--- src/rtl/matrix_host.sv ---
`default_nettype none
// +----------------------------------------------------------------------------+
// | matrix_host                                                                |
// | Collects two 3x3 byte matrices, launches an external multiplier and        |
// | streams the nine result bytes out. Optional: MATRIX_HOST_TIMEOUT_EN.       |
// | Revision: 1.0                                                              |
// +----------------------------------------------------------------------------+
module matrix_host #(
  parameter int TIMEOUT_CYCLES = 64
) (
  input  logic       clk,
  input  logic       Reset,
  input  logic       in_valid,
  input  logic [7:0] in_data,
  output logic       in_ready,
  output logic [7:0] A00, A01, A02, A10, A11, A12, A20, A21, A22,
  output logic [7:0] B00, B01, B02, B10, B11, B12, B20, B21, B22,
  output logic       mm_load,
  input  logic       mm_done,
  input  logic [7:0] R00, R01, R02, R10, R11, R12, R20, R21, R22,
  output logic       out_valid,
  output logic [7:0] out_data,
  input  logic       out_ready,
  output logic       frame_done,
  output logic       err
);

  typedef enum logic [2:0] {
    S_COLLECT   = 3'd0,
    S_LAUNCH    = 3'd1,
    S_WAIT_BUSY = 3'd2,
    S_WAIT_DONE = 3'd3,
    S_DRAIN     = 3'd4
  } state_t;

  localparam logic [4:0] c_last_idx = 5'd17;
  localparam logic [3:0] c_last_k   = 4'd8;

  state_t     r_state;
  logic [4:0] r_idx;
  logic [3:0] r_k;
  logic [7:0] r_ab  [18];
  logic [7:0] r_buf [9];
  logic [7:0] r_out_data;
  logic       r_frame_done;
  logic [7:0] w_r   [9];
  logic       w_timeout;

`ifdef MATRIX_HOST_TIMEOUT_EN
  localparam logic [7:0] c_timeout = 8'(TIMEOUT_CYCLES);

  logic [7:0] r_timer;
  logic       r_err;
  logic [7:0] w_timer_next;

  assign w_timer_next = r_timer + 8'd1;
  assign w_timeout    = (r_state == S_WAIT_BUSY || r_state == S_WAIT_DONE) &&
                        (w_timer_next == c_timeout);
  assign err          = r_err;

  always_ff @(posedge clk) begin
    if (Reset) begin
      r_timer <= 8'd0;
      r_err   <= 1'b0;
    end else if (r_state == S_LAUNCH) begin
      r_timer <= 8'd0;
    end else if (r_state == S_WAIT_BUSY || r_state == S_WAIT_DONE) begin
      r_timer <= w_timer_next;
      if (w_timeout) r_err <= 1'b1;
    end
  end
`else
  localparam int c_unused_timeout = TIMEOUT_CYCLES;

  assign w_timeout = 1'b0;
  assign err       = 1'b0;
`endif

  assign in_ready   = (r_state == S_COLLECT);
  assign mm_load    = (r_state == S_LAUNCH);
  assign out_valid  = (r_state == S_DRAIN);
  assign out_data   = r_out_data;
  assign frame_done = r_frame_done;

  assign A00 = r_ab[0];  assign A01 = r_ab[1];  assign A02 = r_ab[2];
  assign A10 = r_ab[3];  assign A11 = r_ab[4];  assign A12 = r_ab[5];
  assign A20 = r_ab[6];  assign A21 = r_ab[7];  assign A22 = r_ab[8];
  assign B00 = r_ab[9];  assign B01 = r_ab[10]; assign B02 = r_ab[11];
  assign B10 = r_ab[12]; assign B11 = r_ab[13]; assign B12 = r_ab[14];
  assign B20 = r_ab[15]; assign B21 = r_ab[16]; assign B22 = r_ab[17];

  assign w_r[0] = R00; assign w_r[1] = R01; assign w_r[2] = R02;
  assign w_r[3] = R10; assign w_r[4] = R11; assign w_r[5] = R12;
  assign w_r[6] = R20; assign w_r[7] = R21; assign w_r[8] = R22;

  always_ff @(posedge clk) begin
    if (Reset) begin
      r_state      <= S_COLLECT;
      r_idx        <= 5'd0;
      r_k          <= 4'd0;
      r_out_data   <= 8'd0;
      r_frame_done <= 1'b0;
      for (int i = 0; i < 18; i++) r_ab[i] <= 8'd0;
      for (int i = 0; i < 9; i++) r_buf[i] <= 8'd0;
    end else begin
      r_frame_done <= 1'b0;
      case (r_state)
        S_COLLECT: begin
          if (in_valid) begin
            r_ab[r_idx] <= in_data;
            if (r_idx == c_last_idx) begin
              r_idx   <= 5'd0;
              r_state <= S_LAUNCH;
            end else begin
              r_idx <= r_idx + 5'd1;
            end
          end
        end
        S_LAUNCH: r_state <= S_WAIT_BUSY;
        S_WAIT_BUSY: begin
          // Wait for the multiplier to acknowledge the start before trusting done.
          if (w_timeout)     r_state <= S_COLLECT;
          else if (!mm_done) r_state <= S_WAIT_DONE;
        end
        S_WAIT_DONE: begin
          if (w_timeout) begin
            r_state <= S_COLLECT;
          end else if (mm_done) begin
            for (int i = 0; i < 9; i++) r_buf[i] <= w_r[i];
            r_out_data <= w_r[0];
            r_state    <= S_DRAIN;
          end
        end
        S_DRAIN: begin
          if (out_ready) begin
            if (r_k == c_last_k) begin
              r_k          <= 4'd0;
              r_frame_done <= 1'b1;
              r_state      <= S_COLLECT;
            end else begin
              r_k        <= r_k + 4'd1;
              r_out_data <= r_buf[r_k + 4'd1];
            end
          end
        end
        default: r_state <= S_COLLECT;
      endcase
    end
  end

endmodule
`default_nettype wire

--- config.mk ---
export PLATFORM = ihp-sg13g2
export DESIGN_NAME = matrix_host
export DESIGN_NICKNAME = d
export VERILOG_FILES = /design/src/rtl/matrix_host.sv
export SDC_FILE = /design/constraint.sdc
export NUM_CORES = 1
export LEC_CHECK = 0
export ABC_AREA = 1
export BUFFER_PORTS_ARGS = -buffer_cell sg13g2_buf_2
export CAP_MARGIN = 20
export CORE_MARGIN = 20
export CORE_UTILIZATION = 30
export CTS_CLUSTER_DIAMETER = 120
export DETAILED_ROUTE_END_ITERATION = 16
export SYNTH_ARGS = -nofsm -noshare
export SYNTH_HDL_FRONTEND = slang
export SYNTH_SLANG_ARGS = --single-unit
--- constraint.sdc ---
create_clock -name clk -period 2.7 [get_ports clk]
set_clock_uncertainty 0.05 [all_clocks]
set_input_delay 0.54 -clock clk [delete_from_list [all_inputs] [get_ports clk]]
set_output_delay 0.54 -clock clk [all_outputs]
set_load 0.01 [all_outputs]
## Word level (Yosys, flattened, before mapping)

Memories as Yosys holds them, arrays and structs flattened.
Cells that the tools add are included.

| word-level totals | value |
|---|---|
| memories kept | 2 |
| memory bits (writable) | 216 |
| register bits after elaboration | 21 |
| input port bits | 85 |
| output and inout port bits | 157 |
| logic and storage cells | 77 |

| cells by class | value |
|---|---|
| bitwise gates (word level) | 11 |
| reduce and logical (&&, ||, !) cells | 8 |
| add/sub/neg operators | 2 |
| muxes and demuxes | 36 |
| equality and inequality tests | 13 |

Memories:

| memory | depth | width | read ports | clocked after memory_dff | write ports | line | text |
|---|---|---|---|---|---|---|---|
| r_ab | 18 | 8 | 18 | 0 | 18 | 42 | `logic [7:0] r_ab [18];` |
| r_buf | 9 | 8 | 1 | 0 | 9 | 43 | `logic [7:0] r_buf [9];` |

Operators by type and width:

| operator | count |
|---|---|
| 8-bit 2-to-1 mux | 13 |
| 3-bit 2-to-1 mux | 6 |
| 8-bit case mux with 2 select lines | 1 |
| 3-bit case mux with 5 select lines | 1 |
| 1-bit 2-to-1 mux | 12 |
| 5-bit 2-to-1 mux | 2 |
| 1-bit bitwise OR | 9 |
| 2-bit inequality test (second input constant) | 4 |
| 8-bit OR reduction | 1 |
| 3-bit by 2-bit == test with 1-bit output (second input constant) | 2 |
| 2-bit by 1-bit inequality test with 1-bit output (second input constant) | 3 |
| 6-bit AND reduction | 1 |
| 5-bit by 1-bit adder with 5-bit output (second input constant) | 1 |
| 5-bit == test (second input constant) | 1 |
| 4-bit by 1-bit adder with 4-bit output (second input constant) | 1 |
| 4-bit == test (second input constant) | 1 |
| 4-bit 2-to-1 mux | 1 |
| 2-bit AND reduction | 2 |
| 4-bit AND reduction | 1 |
| 3-bit by 1-bit == test with 1-bit output (second input constant) | 1 |
| 3-bit == test (second input constant) | 1 |
| 3-bit zero test | 1 |
| 3-bit OR reduction | 1 |
| 1-bit NOT | 2 |
| 2-bit nonzero test | 1 |

## Depth between registers and ports, before layout

Gate-level depths: netlist of run 1.

| depth | value |
|---|---|
| depth after elaboration | 6 |
| gate-level depth with buffers | 12 |
| mapped depth without buffers | 10 |

## Worst setup path after synthesis of run 1

No wires, ideal clock.

| timing | value |
|---|---|
| kind | input-to-reg |
| from | in in_valid |
| to | mem r_ab[11][6] |
| data required time | 2.523 ns |
| data arrival time | 1.304 ns |
| stages | 10 |
| slack | 1.219 ns |
| buffers on the path | 3 |
| setup time | 0.127 ns |
| cells stage by stage | nand3_1 > buf_4 > nor2_2 > inv_4 > buf_8 > nor2_2 > nand2_2 > buf_4 > nand3_1 > o21ai_1 |

RTL lines:

| what | line | text |
|---|---|---|
| from (decl) | 13 | `input logic in_valid,` |
| to (decl) | 42 |  |

==> results of run 1 <==
==> how the worst max path moves through the flow <==
stage | from | end | cells past startpoint
finish | r_state[2]$_SDFFE_PP0P_ | r_ab[0][5]$_SDFFCE_PN0P_ | 9
global route | r_state[2]$_SDFFE_PP0P_ | r_ab[0][0]$_SDFFCE_PN0P_ | 9
CTS | r_state[2]$_SDFFE_PP0P_ | r_ab[0][0]$_SDFFCE_PN0P_ | 9
detailed placement | in_valid | r_ab[0][0]$_SDFFCE_PN0P_ | 9
global placement | in_valid | r_ab[0][0]$_SDFFCE_PN0P_ | 9
floorplan | in_valid | r_ab[11][6]$_SDFFCE_PN0P_ | 10
==> layout by cell type (no fill, tap or decap), drive strengths merged <==
master	count
a21oi	27
a22oi	3
and2	3
and3	1
buf	388
dfrbpq	237
inv	115
nand2	262
nand2b	2
nand3	217
nand3b	1
nor2	49
nor2b	11
nor3	19
nor4	2
o21ai	176
or2	1
tiehi	237
tielo	1
xnor2	3
==> area by class of cell <==
cell class                 instances  area (µm²)
clock buffer                      41        1660
clock inverter                     2        12.7
fill                            4125       39500
inverter                         113         626
multi-input combinational        777        6650
sequential                       237       11600
tie                              238        1730
timing repair buffer             347        2960
==> cells by family after synthesis <==
family | after synthesis | synth area share
AND/OR/NAND/NOR | 568 | 0.241
flip-flops | 237 | 0.590
AO/OA/AOI/OAI | 206 | 0.0952
buffers and inverters | 190 | 0.0713
XOR/XNOR | 3 | 0.00221
other | 2 | 0.000738
==> worst max-delay path, stage by stage (launching register included) <==
cell	delay, ns
dfrbpq_1	0.23
nor2_2	0.10
nand3_1	0.32
nor4_2	0.27
and2_1	0.21
buf_1	0.19
buf_2	0.17
nand2_2	0.13
nand3_1	0.06
nand2_1	0.05
==> power breakdown <==
group / internal, W / total, W / switching, W
Combinational: 0.000158 / 0.000543 / 0.000384
Clock: 0.00197 / 0.00301 / 0.00104
Sequential: 0.00486 / 0.00490 / 0.0000361
==> per-stage QoR <==
stage	std cells	hold WS, ns
floorplan	1442	0.218
global placement	1712	0.230
detailed placement	1712	0.232
CTS	1755	0.240
global route	1755	0.252
finish	1755	0.236
==> metal layers <==
layer / vias up / GRT usage / routed length, µm
Metal2: 4306 / 0.187 / 27800
Metal4: 5 / 0 / 758
Metal1: 5023 / - / -
Metal3: 120 / 0.114 / 21700
Metal5: - / 0 / 11
==> sequential cells by signal, indices dropped and copies added (netlist names) <==
name	cells
r_k	4
r_idx	5
r_state	3
frame_done	1
r_buf	72
out_data	8
r_ab	144
==> flow_summary.toml, run 1 <==
[status]
run_status = "completed"

[layout]
num-nets-final = 1838
n_antenna_cell = 0
final_design_area_no_fill_um2 = 25300
layout-drive-gt1-share = 0.185
final_core_utilization = 0.390
flow.area_growth_from_synthesis_pct = 28.3

[clock_tree]
clk_pin_slew_ns = 0.02
number_of_buffers_inserted_by_hold_repair_at_cts = 0
tritoncts.num_buffers = 39
insertion_delay_ns = 0.29
clock_sinks = 237
cts_tree = "done"
cts_repair_resize_count = 0
number_of_buffers_inserted_by_post_cts_setup_repair = 0
ctsLongestPathBuffers = 3
ctsRootBufferMaster = "buf_8"
htree_num_levels = 3

[power]
vdd.ir_drop.worst_v = 0.0107
finalPower_w = 0.00846
power_per_cell_area_nw_per_um2 = 335
p_leak_nw = 2580

[worst_setup_path]
cp_capture_type = "flip-flop"
crit_arrival_ns = 2.01
r2r_end = "r_ab[0][5]$_SDFFCE_PN0P_"
crit_type = "reg -> reg"
critical_path.startpoint_type = "flip-flop"
worst-r2r-cell-count = 9
timing.reg2reg.setup_slack_ns = 0.81
timing.rr.start = "r_state[2]$_SDFFE_PP0P_"
worst_path_maximum_fanout = 8
worst-endpoint-required_ns = 2.82

[die]
fp.dieW_um = 296
placement_rows = 67
initial_core_util = 0.304
core_area_um2 = 64800
nWellTaps = 0
fp.dieArea_um2 = 87700
chipHeight_um = 296
num_ports = 242

[yosys]
mappedNetlistArea_um2 = 19700
postSynthCellCount = 1206
postSynthAreaPerCell_um2 = 16.3
yosys_register_bits = 237
ys_top_cells_by_count = "248 x nand2_1, 237 x dfrbpq_1, 217 x nand3_1, 176 x o21ai_1, 109 x inv_1"
synth_ff_type = "dfrbpq_1"
number_of_unique_standard_cell_types_used_by_synthesis = 30
synth.yosys.warnings = 8
synth.yosys.seq_area_share = 0.590
netlist.top_cell.by_area = "dfrbpq_1"
dominant_cell_by_count_in_the_synthesized_netlist = "nand2_1"
synth_top_cells_by_area = "dfrbpq_1 59%, nand3_1 10%, nand2_1 9.1%, o21ai_1 8.1%, inv_1 3.0%"
synthDominantCellAreaShare = 0.590

[global_route]
grt_pass1_wl_um = 73900
antenna_found_initial = 0
grt_start_max_net_pins = 9
overflow = 0
grt_util_all_layers = 0.0733
first_global_vias = 9873

[place]
port_buffers = 240
gp_congestion = 0.554
hpwlAfterDp_um = 40900
detailed_place.area_um2 = 23600
place_worst_setup_slack_ns = 0.534

[routing]
drt_drc_violations_left = 0
dr_total_vias = 9454
detailedRoute.firstIterationViolations = 463
average_wire_length_per_cell_after_detail_routing_um = 28.6
detail_route.first_pass.iterations = 4
vias_per_cell = 5.39
postRouteAntennaNets = 0
drt_wl_total_um = 50200

[sta]
finalHoldViolCount = 0
final.setup.worst_slack_ns = 0.812
maxClockFrequency_mhz = 530
period_minus_slack_ns = 1.89
rsz0062_at_grt = "no"
worst_slew_margin_rel = 0.853
layout_worst_path_cycle_share = 0.699
worst-slew-pin-transition_ns = 0.369
timing.final.max_slew_violations = 0
setup_total_negative_slack_ns = 0
setup-violations-final = 0
fanout_violations = 0

[hold_path]
timing.hold.worst_path_depth = 2
holdCritStartpoint = "r_ab[16][1]$_SDFFCE_PN0P_"
whs_endpoint = "r_ab[16][1]$_SDFFCE_PN0P_"
min-delay-path-class = "reg -> reg"

[flow_run]
maxCapViolations = 0
(Power assumes the default switching activity.)
==> run 2: changes to the inputs <==
- ABC_AREA: 1 -> 0
- clock period: 2.7 -> 1.7 ns (I/O delays scaled with it)
==> run 2 against run 1 <==
Cell count fell by 6.4%. Die area is 4.5% higher. Critical path depth down 5. Clock power up 61%. Power is 51% higher. Hold slack lost 0.066 ns. Combinational power is 38% lower. Register-to-register slack got worse by 0.65 ns. Global-route usage is 0.50 points lower. Critical path type is now reg -> out.
==> flow_summary.toml, run 2 <==
[global_route]
antenna_found_initial = 0
first_global_vias = 9290
overflow = 0
grt_start_max_net_pins = 9
grt_pass1_wl_um = 71900
grt_util_all_layers = 0.0684

[yosys]
yosys_register_bits = 237
synthDominantCellAreaShare = 0.561
netlist.top_cell.by_area = "dfrbpq_1"
synth_ff_type = "dfrbpq_1"
mappedNetlistArea_um2 = 20700
synth.yosys.warnings = 8
number_of_unique_standard_cell_types_used_by_synthesis = 31
postSynthCellCount = 1106
dominant_cell_by_count_in_the_synthesized_netlist = "dfrbpq_1"
synth.yosys.seq_area_share = 0.561
synth_top_cells_by_area = "dfrbpq_1 56%, mux2_1 13%, nor2b_1 6.6%, nand2_1 6.4%, a21oi_1 4.3%"
ys_top_cells_by_count = "237 x dfrbpq_1, 182 x nand2_1, 150 x nor2b_1, 149 x mux2_1, 98 x a21oi_1"
postSynthAreaPerCell_um2 = 18.7

[worst_setup_path]
crit_arrival_ns = 1.16
worst_path_maximum_fanout = 8
crit_type = "reg -> out"
critical_path.startpoint_type = "flip-flop"
worst-endpoint-required_ns = 1.31
cp_capture_type = "output port"

[sta]
rsz0062_at_grt = "no"
maxClockFrequency_mhz = 646
worst_slew_margin_rel = 0.813
layout_worst_path_cycle_share = 0.911
finalHoldViolCount = 0
fanout_violations = 0
final.setup.worst_slack_ns = 0.151
worst-slew-pin-transition_ns = 0.469
period_minus_slack_ns = 1.55
setup-violations-final = 0
setup_total_negative_slack_ns = 0
timing.final.max_slew_violations = 0

[hold_path]
min-delay-path-class = "in -> reg"

[layout]
flow.area_growth_from_synthesis_pct = 26.7
largest_register_ff_count = 144
layout-drive-gt1-share = 0.187
n_antenna_cell = 0
largest_register = "r_ab"
layout_common_cells = "259 x buf_2, 237 x dfrbpq_1, 237 x tiehi"
stdcell_count = 1643
mostFrequentLayoutCell = "buf_2"
num-nets-final = 1727

[die]
fp.dieW_um = 303
placement_rows = 68
initial_core_util = 0.307
chipHeight_um = 303
fp.dieArea_um2 = 91600
core_area_um2 = 67400
num_ports = 242
nWellTaps = 0

[routing]
drt_wl_total_um = 48900
detail_route.first_pass.iterations = 4
detailedRoute.firstIterationViolations = 364
dr_total_vias = 8760
average_wire_length_per_cell_after_detail_routing_um = 29.8
vias_per_cell = 5.33
drt_drc_violations_left = 0
postRouteAntennaNets = 0

[power]
p_leak_nw = 2710
power_per_cell_area_nw_per_um2 = 487
power_frac_clock = 0.379
power_frac_comb = 0.026
sw_frac_of_total = 0.150
vdd.ir_drop.worst_v = 0.0100
power.internal_w = 0.0109
switching_power_w = 0.00191
sequentialPowerShare = 0.594

[clock_tree]
insertion_delay_ns = 0.29
tritoncts.num_buffers = 39
ctsLongestPathBuffers = 3
htree_num_levels = 3
clk_pin_slew_ns = 0.03
ctsRootBufferMaster = "buf_8"
clock_sinks = 237
cts_tree = "done"
cts_repair_resize_count = 0

[place]
port_buffers = 240
place.detailed.instances = 1599
place_worst_setup_slack_ns = 0.0478
gp_congestion = 0.594
hpwlAfterDp_um = 39400

[status]
run_status = "completed"

[flow_run]
maxCapViolations = 0
-- run 2: cell count changes after synthesis, sizes merged, moves of 13 or more --
cell	previous run	this run
nor3	19	4
a21oi	27	98
nor2b	11	150
nand2	262	182
inv	113	21
mux2	0	149
buf	77	108
a22oi	3	16
nand3	217	24
nor2	49	24
o21ai	176	17
-- run 2: power by group through the flow --
stage	combinational, W	sequential (W)	clock [W]
floorplan	0.000184	0.00765	0
global placement	0.000327	0.00765	0
detailed placement	0.000328	0.00765	0
CTS	0.000329	0.00759	0.00491
global route	0.000375	0.00759	0.00512
finish	0.000335	0.00759	0.00484
-- run 2: layer usage --
metal	part of all wire	track usage	wire, µm	vias up
Metal5	0	0	0	-
Metal4	0.013	0	616	0
Metal3	0.49	0.122	24200	108
Metal2	0.49	0.154	24100	3952
Metal1	-	-	-	4700
-- run 2: path summary, 6_finish.rpt --
kind                            slack, ns                         to                      start  cells past startpoint
worst max-delay path                 0.15                  out_valid    r_state[0]$_SDFFE_PP0P_                      4
worst min-delay path                 0.17  r_buf[3][5]$_SDFFCE_PN0P_                     R10[5]                      3
worst max register to register       0.16  r_buf[7][1]$_SDFFCE_PN0P_    r_state[1]$_SDFFE_PP0P_                      8
worst min register to register       0.24  r_buf[5][2]$_SDFFCE_PN0P_  r_buf[5][2]$_SDFFCE_PN0P_                      2
-- run 2: per-stage QoR --
stage | util | instance area [µm²] | hold WS [ns] | total power (W)
final | 0.390 | 26200 | 0.170 | 0.0128
after global routing | 0.390 | 26200 | 0.137 | 0.0131
after CTS | 0.389 | 26200 | 0.141 | 0.0128
after detailed placement | 0.364 | 24500 | 0.240 | 0.00798
after global placement | 0.364 | 24500 | 0.236 | 0.00798
after floorplan | - | 22400 | 0.226 | 0.00783
-- run 2: what timing repair did --
item | in CTS | in global routing
hold buffers | 0 | 0
endpoints found under the setup margin | 0 | 62
setup buffers | 0 | 2
-- run 2: area by class of cell --
| class | instances | area, µm² |
|---|---|---|
| clock buffers | 42 | 1690 |
| fillers | 4173 | 41100 |
| inverters | 21 | 114 |
| tie cells | 238 | 1730 |
| multi-input cells | 738 | 7950 |
| flip-flops and latches | 237 | 11600 |
| repair buffers | 367 | 3160 |
-- run 2: critical path: stages (launching register included) --
cell and delay [ns]:
dfrbpq_1 0.22, nor2_1 0.18, nand2_1 0.30, inv_1 0.08, buf_2 0.10
-- run 2: logic make-up after synthesis --
kind of cell,count (synthesis),synth area share
DFF,237,0.561
and+or+nand+nor,429,0.175
muxes,149,0.131
buffers and inverters,129,0.0548
other,2,0.000701
xor gates and xnor gates,7,0.00491
AOI/OAI and AO/OA,153,0.0733
==> run 3: changes to the inputs <==
- CORE_UTILIZATION: 30 -> 50
- PLACE_DENSITY: unset -> 0.78
==> run 3 against run 2 <==
Power decreased by 0.27%. Clock power about the same. Critical path depth increased by 2. Global-route usage increased by 3.3 points. Critical endpoint is now r_ab[6][4]$_SDFFCE_PN0P_.
==> flow_summary.toml, run 3 (synthesized netlist as in run 2, its figures left out) <==
[routing]
detailroute.wirelength.metal3_um = 21000
vias_per_cell = 5.46
dr_total_vias = 8982
detailedRoute.firstIterationViolations = 494
drt-metal2-wl_um = 23400
postRouteAntennaNets = 0
detail_route.first_pass.iterations = 5
drt_wl_total_um = 45900
average_wire_length_per_cell_after_detail_routing_um = 27.9
wl_metal4_um = 1480
drt_drc_violations_left = 0

[die]
initial_core_util = 0.509
chipHeight_um = 243
fp.dieW_um = 243
fp.dieArea_um2 = 59300
placement_rows = 53
core_area_um2 = 40700
num_ports = 242
nWellTaps = 0

[place]
gp_congestion = 0.569
hpwlAfterDp_um = 35900
place.detailed.instances = 1601
detailed_place.area_um2 = 24500
port_buffers = 240

[layout]
mostFrequentLayoutCell = "buf_2"
stdcell_count = 1644
final_core_utilization = 0.645
layout_common_cells = "259 x buf_2, 237 x dfrbpq_1, 237 x tiehi"
layout-drive-gt1-share = 0.186
flow.area_growth_from_synthesis_pct = 26.7
n_antenna_cell = 0
num-nets-final = 1728
num-fill-cells = 1969
largest_register = "r_ab"
largest_register_ff_count = 144
final_design_area_no_fill_um2 = 26200

[global_route]
gr-usage-metal4 = 0.00305
grt_use_metal3 = 0.162
grt_start_max_net_pins = 9
grt_util_metal2 = 0.248
grt_util_all_layers = 0.101
grt-busiest-layer = "Metal2"
first_global_vias = 9316
antenna_found_initial = 0
overflow = 0
grt_pass1_wl_um = 68400

[worst_setup_path]
crit_arrival_ns = 1.67
setup.worst_path.start = "r_state[2]$_SDFFE_PP0P_"
timing.rr.start = "r_state[2]$_SDFFE_PP0P_"
worst-r2r-cell-count = 6
worst_path_maximum_fanout = 8
endpoint = "r_ab[6][4]$_SDFFCE_PN0P_"
cp_capture_type = "flip-flop"
crit_type = "reg -> reg"
r2r_end = "r_ab[6][4]$_SDFFCE_PN0P_"
critical_path.startpoint_type = "flip-flop"
timing.reg2reg.setup_slack_ns = 0.14
worst-endpoint-required_ns = 1.82

[clock_tree]
cts_tree = "done"
cts_repair_resize_count = 0
clock_sinks = 237
htree_num_levels = 3
ctsLongestPathBuffers = 3
ctsRootBufferMaster = "buf_8"
tritoncts.num_buffers = 39
clk_pin_slew_ns = 0.03
insertion_delay_ns = 0.30

[sta]
period_minus_slack_ns = 1.56
rsz0062_at_grt = "no"
finalHoldViolCount = 0
setup-violations-final = 0
layout_worst_path_cycle_share = 0.915
worst_slew_margin_rel = 0.867
fanout_violations = 0
holdWs_ns = 0.163
worst-slew-pin-transition_ns = 0.334
timing.final.max_slew_violations = 0
setup_total_negative_slack_ns = 0
maxClockFrequency_mhz = 643

[status]
run_status = "completed"

[power]
p_leak_nw = 1060
power.internal_w = 0.0109
power_frac_clock = 0.377
sw_frac_of_total = 0.148
power_per_cell_area_nw_per_um2 = 485
power_frac_comb = 0.027
vdd.ir_drop.worst_v = 0.0112
sequentialPowerShare = 0.596
switching_power_w = 0.00188

[flow_run]
maxCapViolations = 0

[hold_path]
timing.hold.worst_path_depth = 3
min-delay-path-class = "in -> reg"
==> run 3: through the flow <==
stage          power (W)  setup WS (ns)
2_1_floorplan    0.00783          0.278
3_3_place_gp     0.00797         0.0799
3_5_place_dp     0.00797         0.0567
4_1_cts           0.0128         0.0930
5_1_grt           0.0130         0.0389
6_report          0.0127          0.145
==> run 3: area by class of cell <==
type / count / area (µm²) / area share
flip-flops and latches: 237 / 11600 / 0.443
multi-input cells: 738 / 7950 / 0.303
inverters: 21 / 114 / 0.00436
repair buffers: 368 / 3150 / 0.120
clock buffers: 42 / 1690 / 0.0643
tie cells: 238 / 1730 / 0.0658
==> run 3: worst min-delay path by stage <==
stage	startpoint	end	slack, ns
after floorplan	r_buf[2][1]$_SDFFCE_PN0P_	r_buf[2][1]$_SDFFCE_PN0P_	0.23
after global placement	r_buf[0][7]$_SDFFCE_PN0P_	r_buf[0][7]$_SDFFCE_PN0P_	0.24
after detailed placement	r_buf[7][3]$_SDFFCE_PN0P_	r_buf[7][3]$_SDFFCE_PN0P_	0.24
after CTS	R12[7]	r_buf[5][7]$_SDFFCE_PN0P_	0.14
after global routing	R21[7]	r_buf[7][7]$_SDFFCE_PN0P_	0.13
final	R12[7]	r_buf[5][7]$_SDFFCE_PN0P_	0.16
==> run 3: routing by layer <==
| metal | share of wire | vias up |
|---|---|---|
| Metal2 | 0.51 | 4087 |
| Metal4 | 0.032 | 0 |
| Metal5 | 0 | - |
| Metal3 | 0.46 | 186 |
| Metal1 | - | 4709 |
==> run 3: repair_timing <==
action                     4_1_cts  5_1_grt
setup buffers                    0        1
setup endpoints to repair        0       27
hold buffers                     0        0
==> run 3: critical path, cell delays in order (launching register included) <==
cell and delay, ns:
dfrbpq_1 0.24, nor3_2 0.21, and3_1 0.21, nand4_1 0.25, nor2_1 0.10, buf_2 0.17, mux2_1 0.20
==> run 3: power groups by stage <==
stage | sequential (W) | combinational [W] | clock [W]
2_1_floorplan | 0.00765 | 0.000184 | 0
3_3_place_gp | 0.00765 | 0.000319 | 0
3_5_place_dp | 0.00765 | 0.000324 | 0
4_1_cts | 0.00759 | 0.000325 | 0.00484
5_1_grt | 0.00759 | 0.000374 | 0.00504
6_report | 0.00759 | 0.000338 | 0.00481
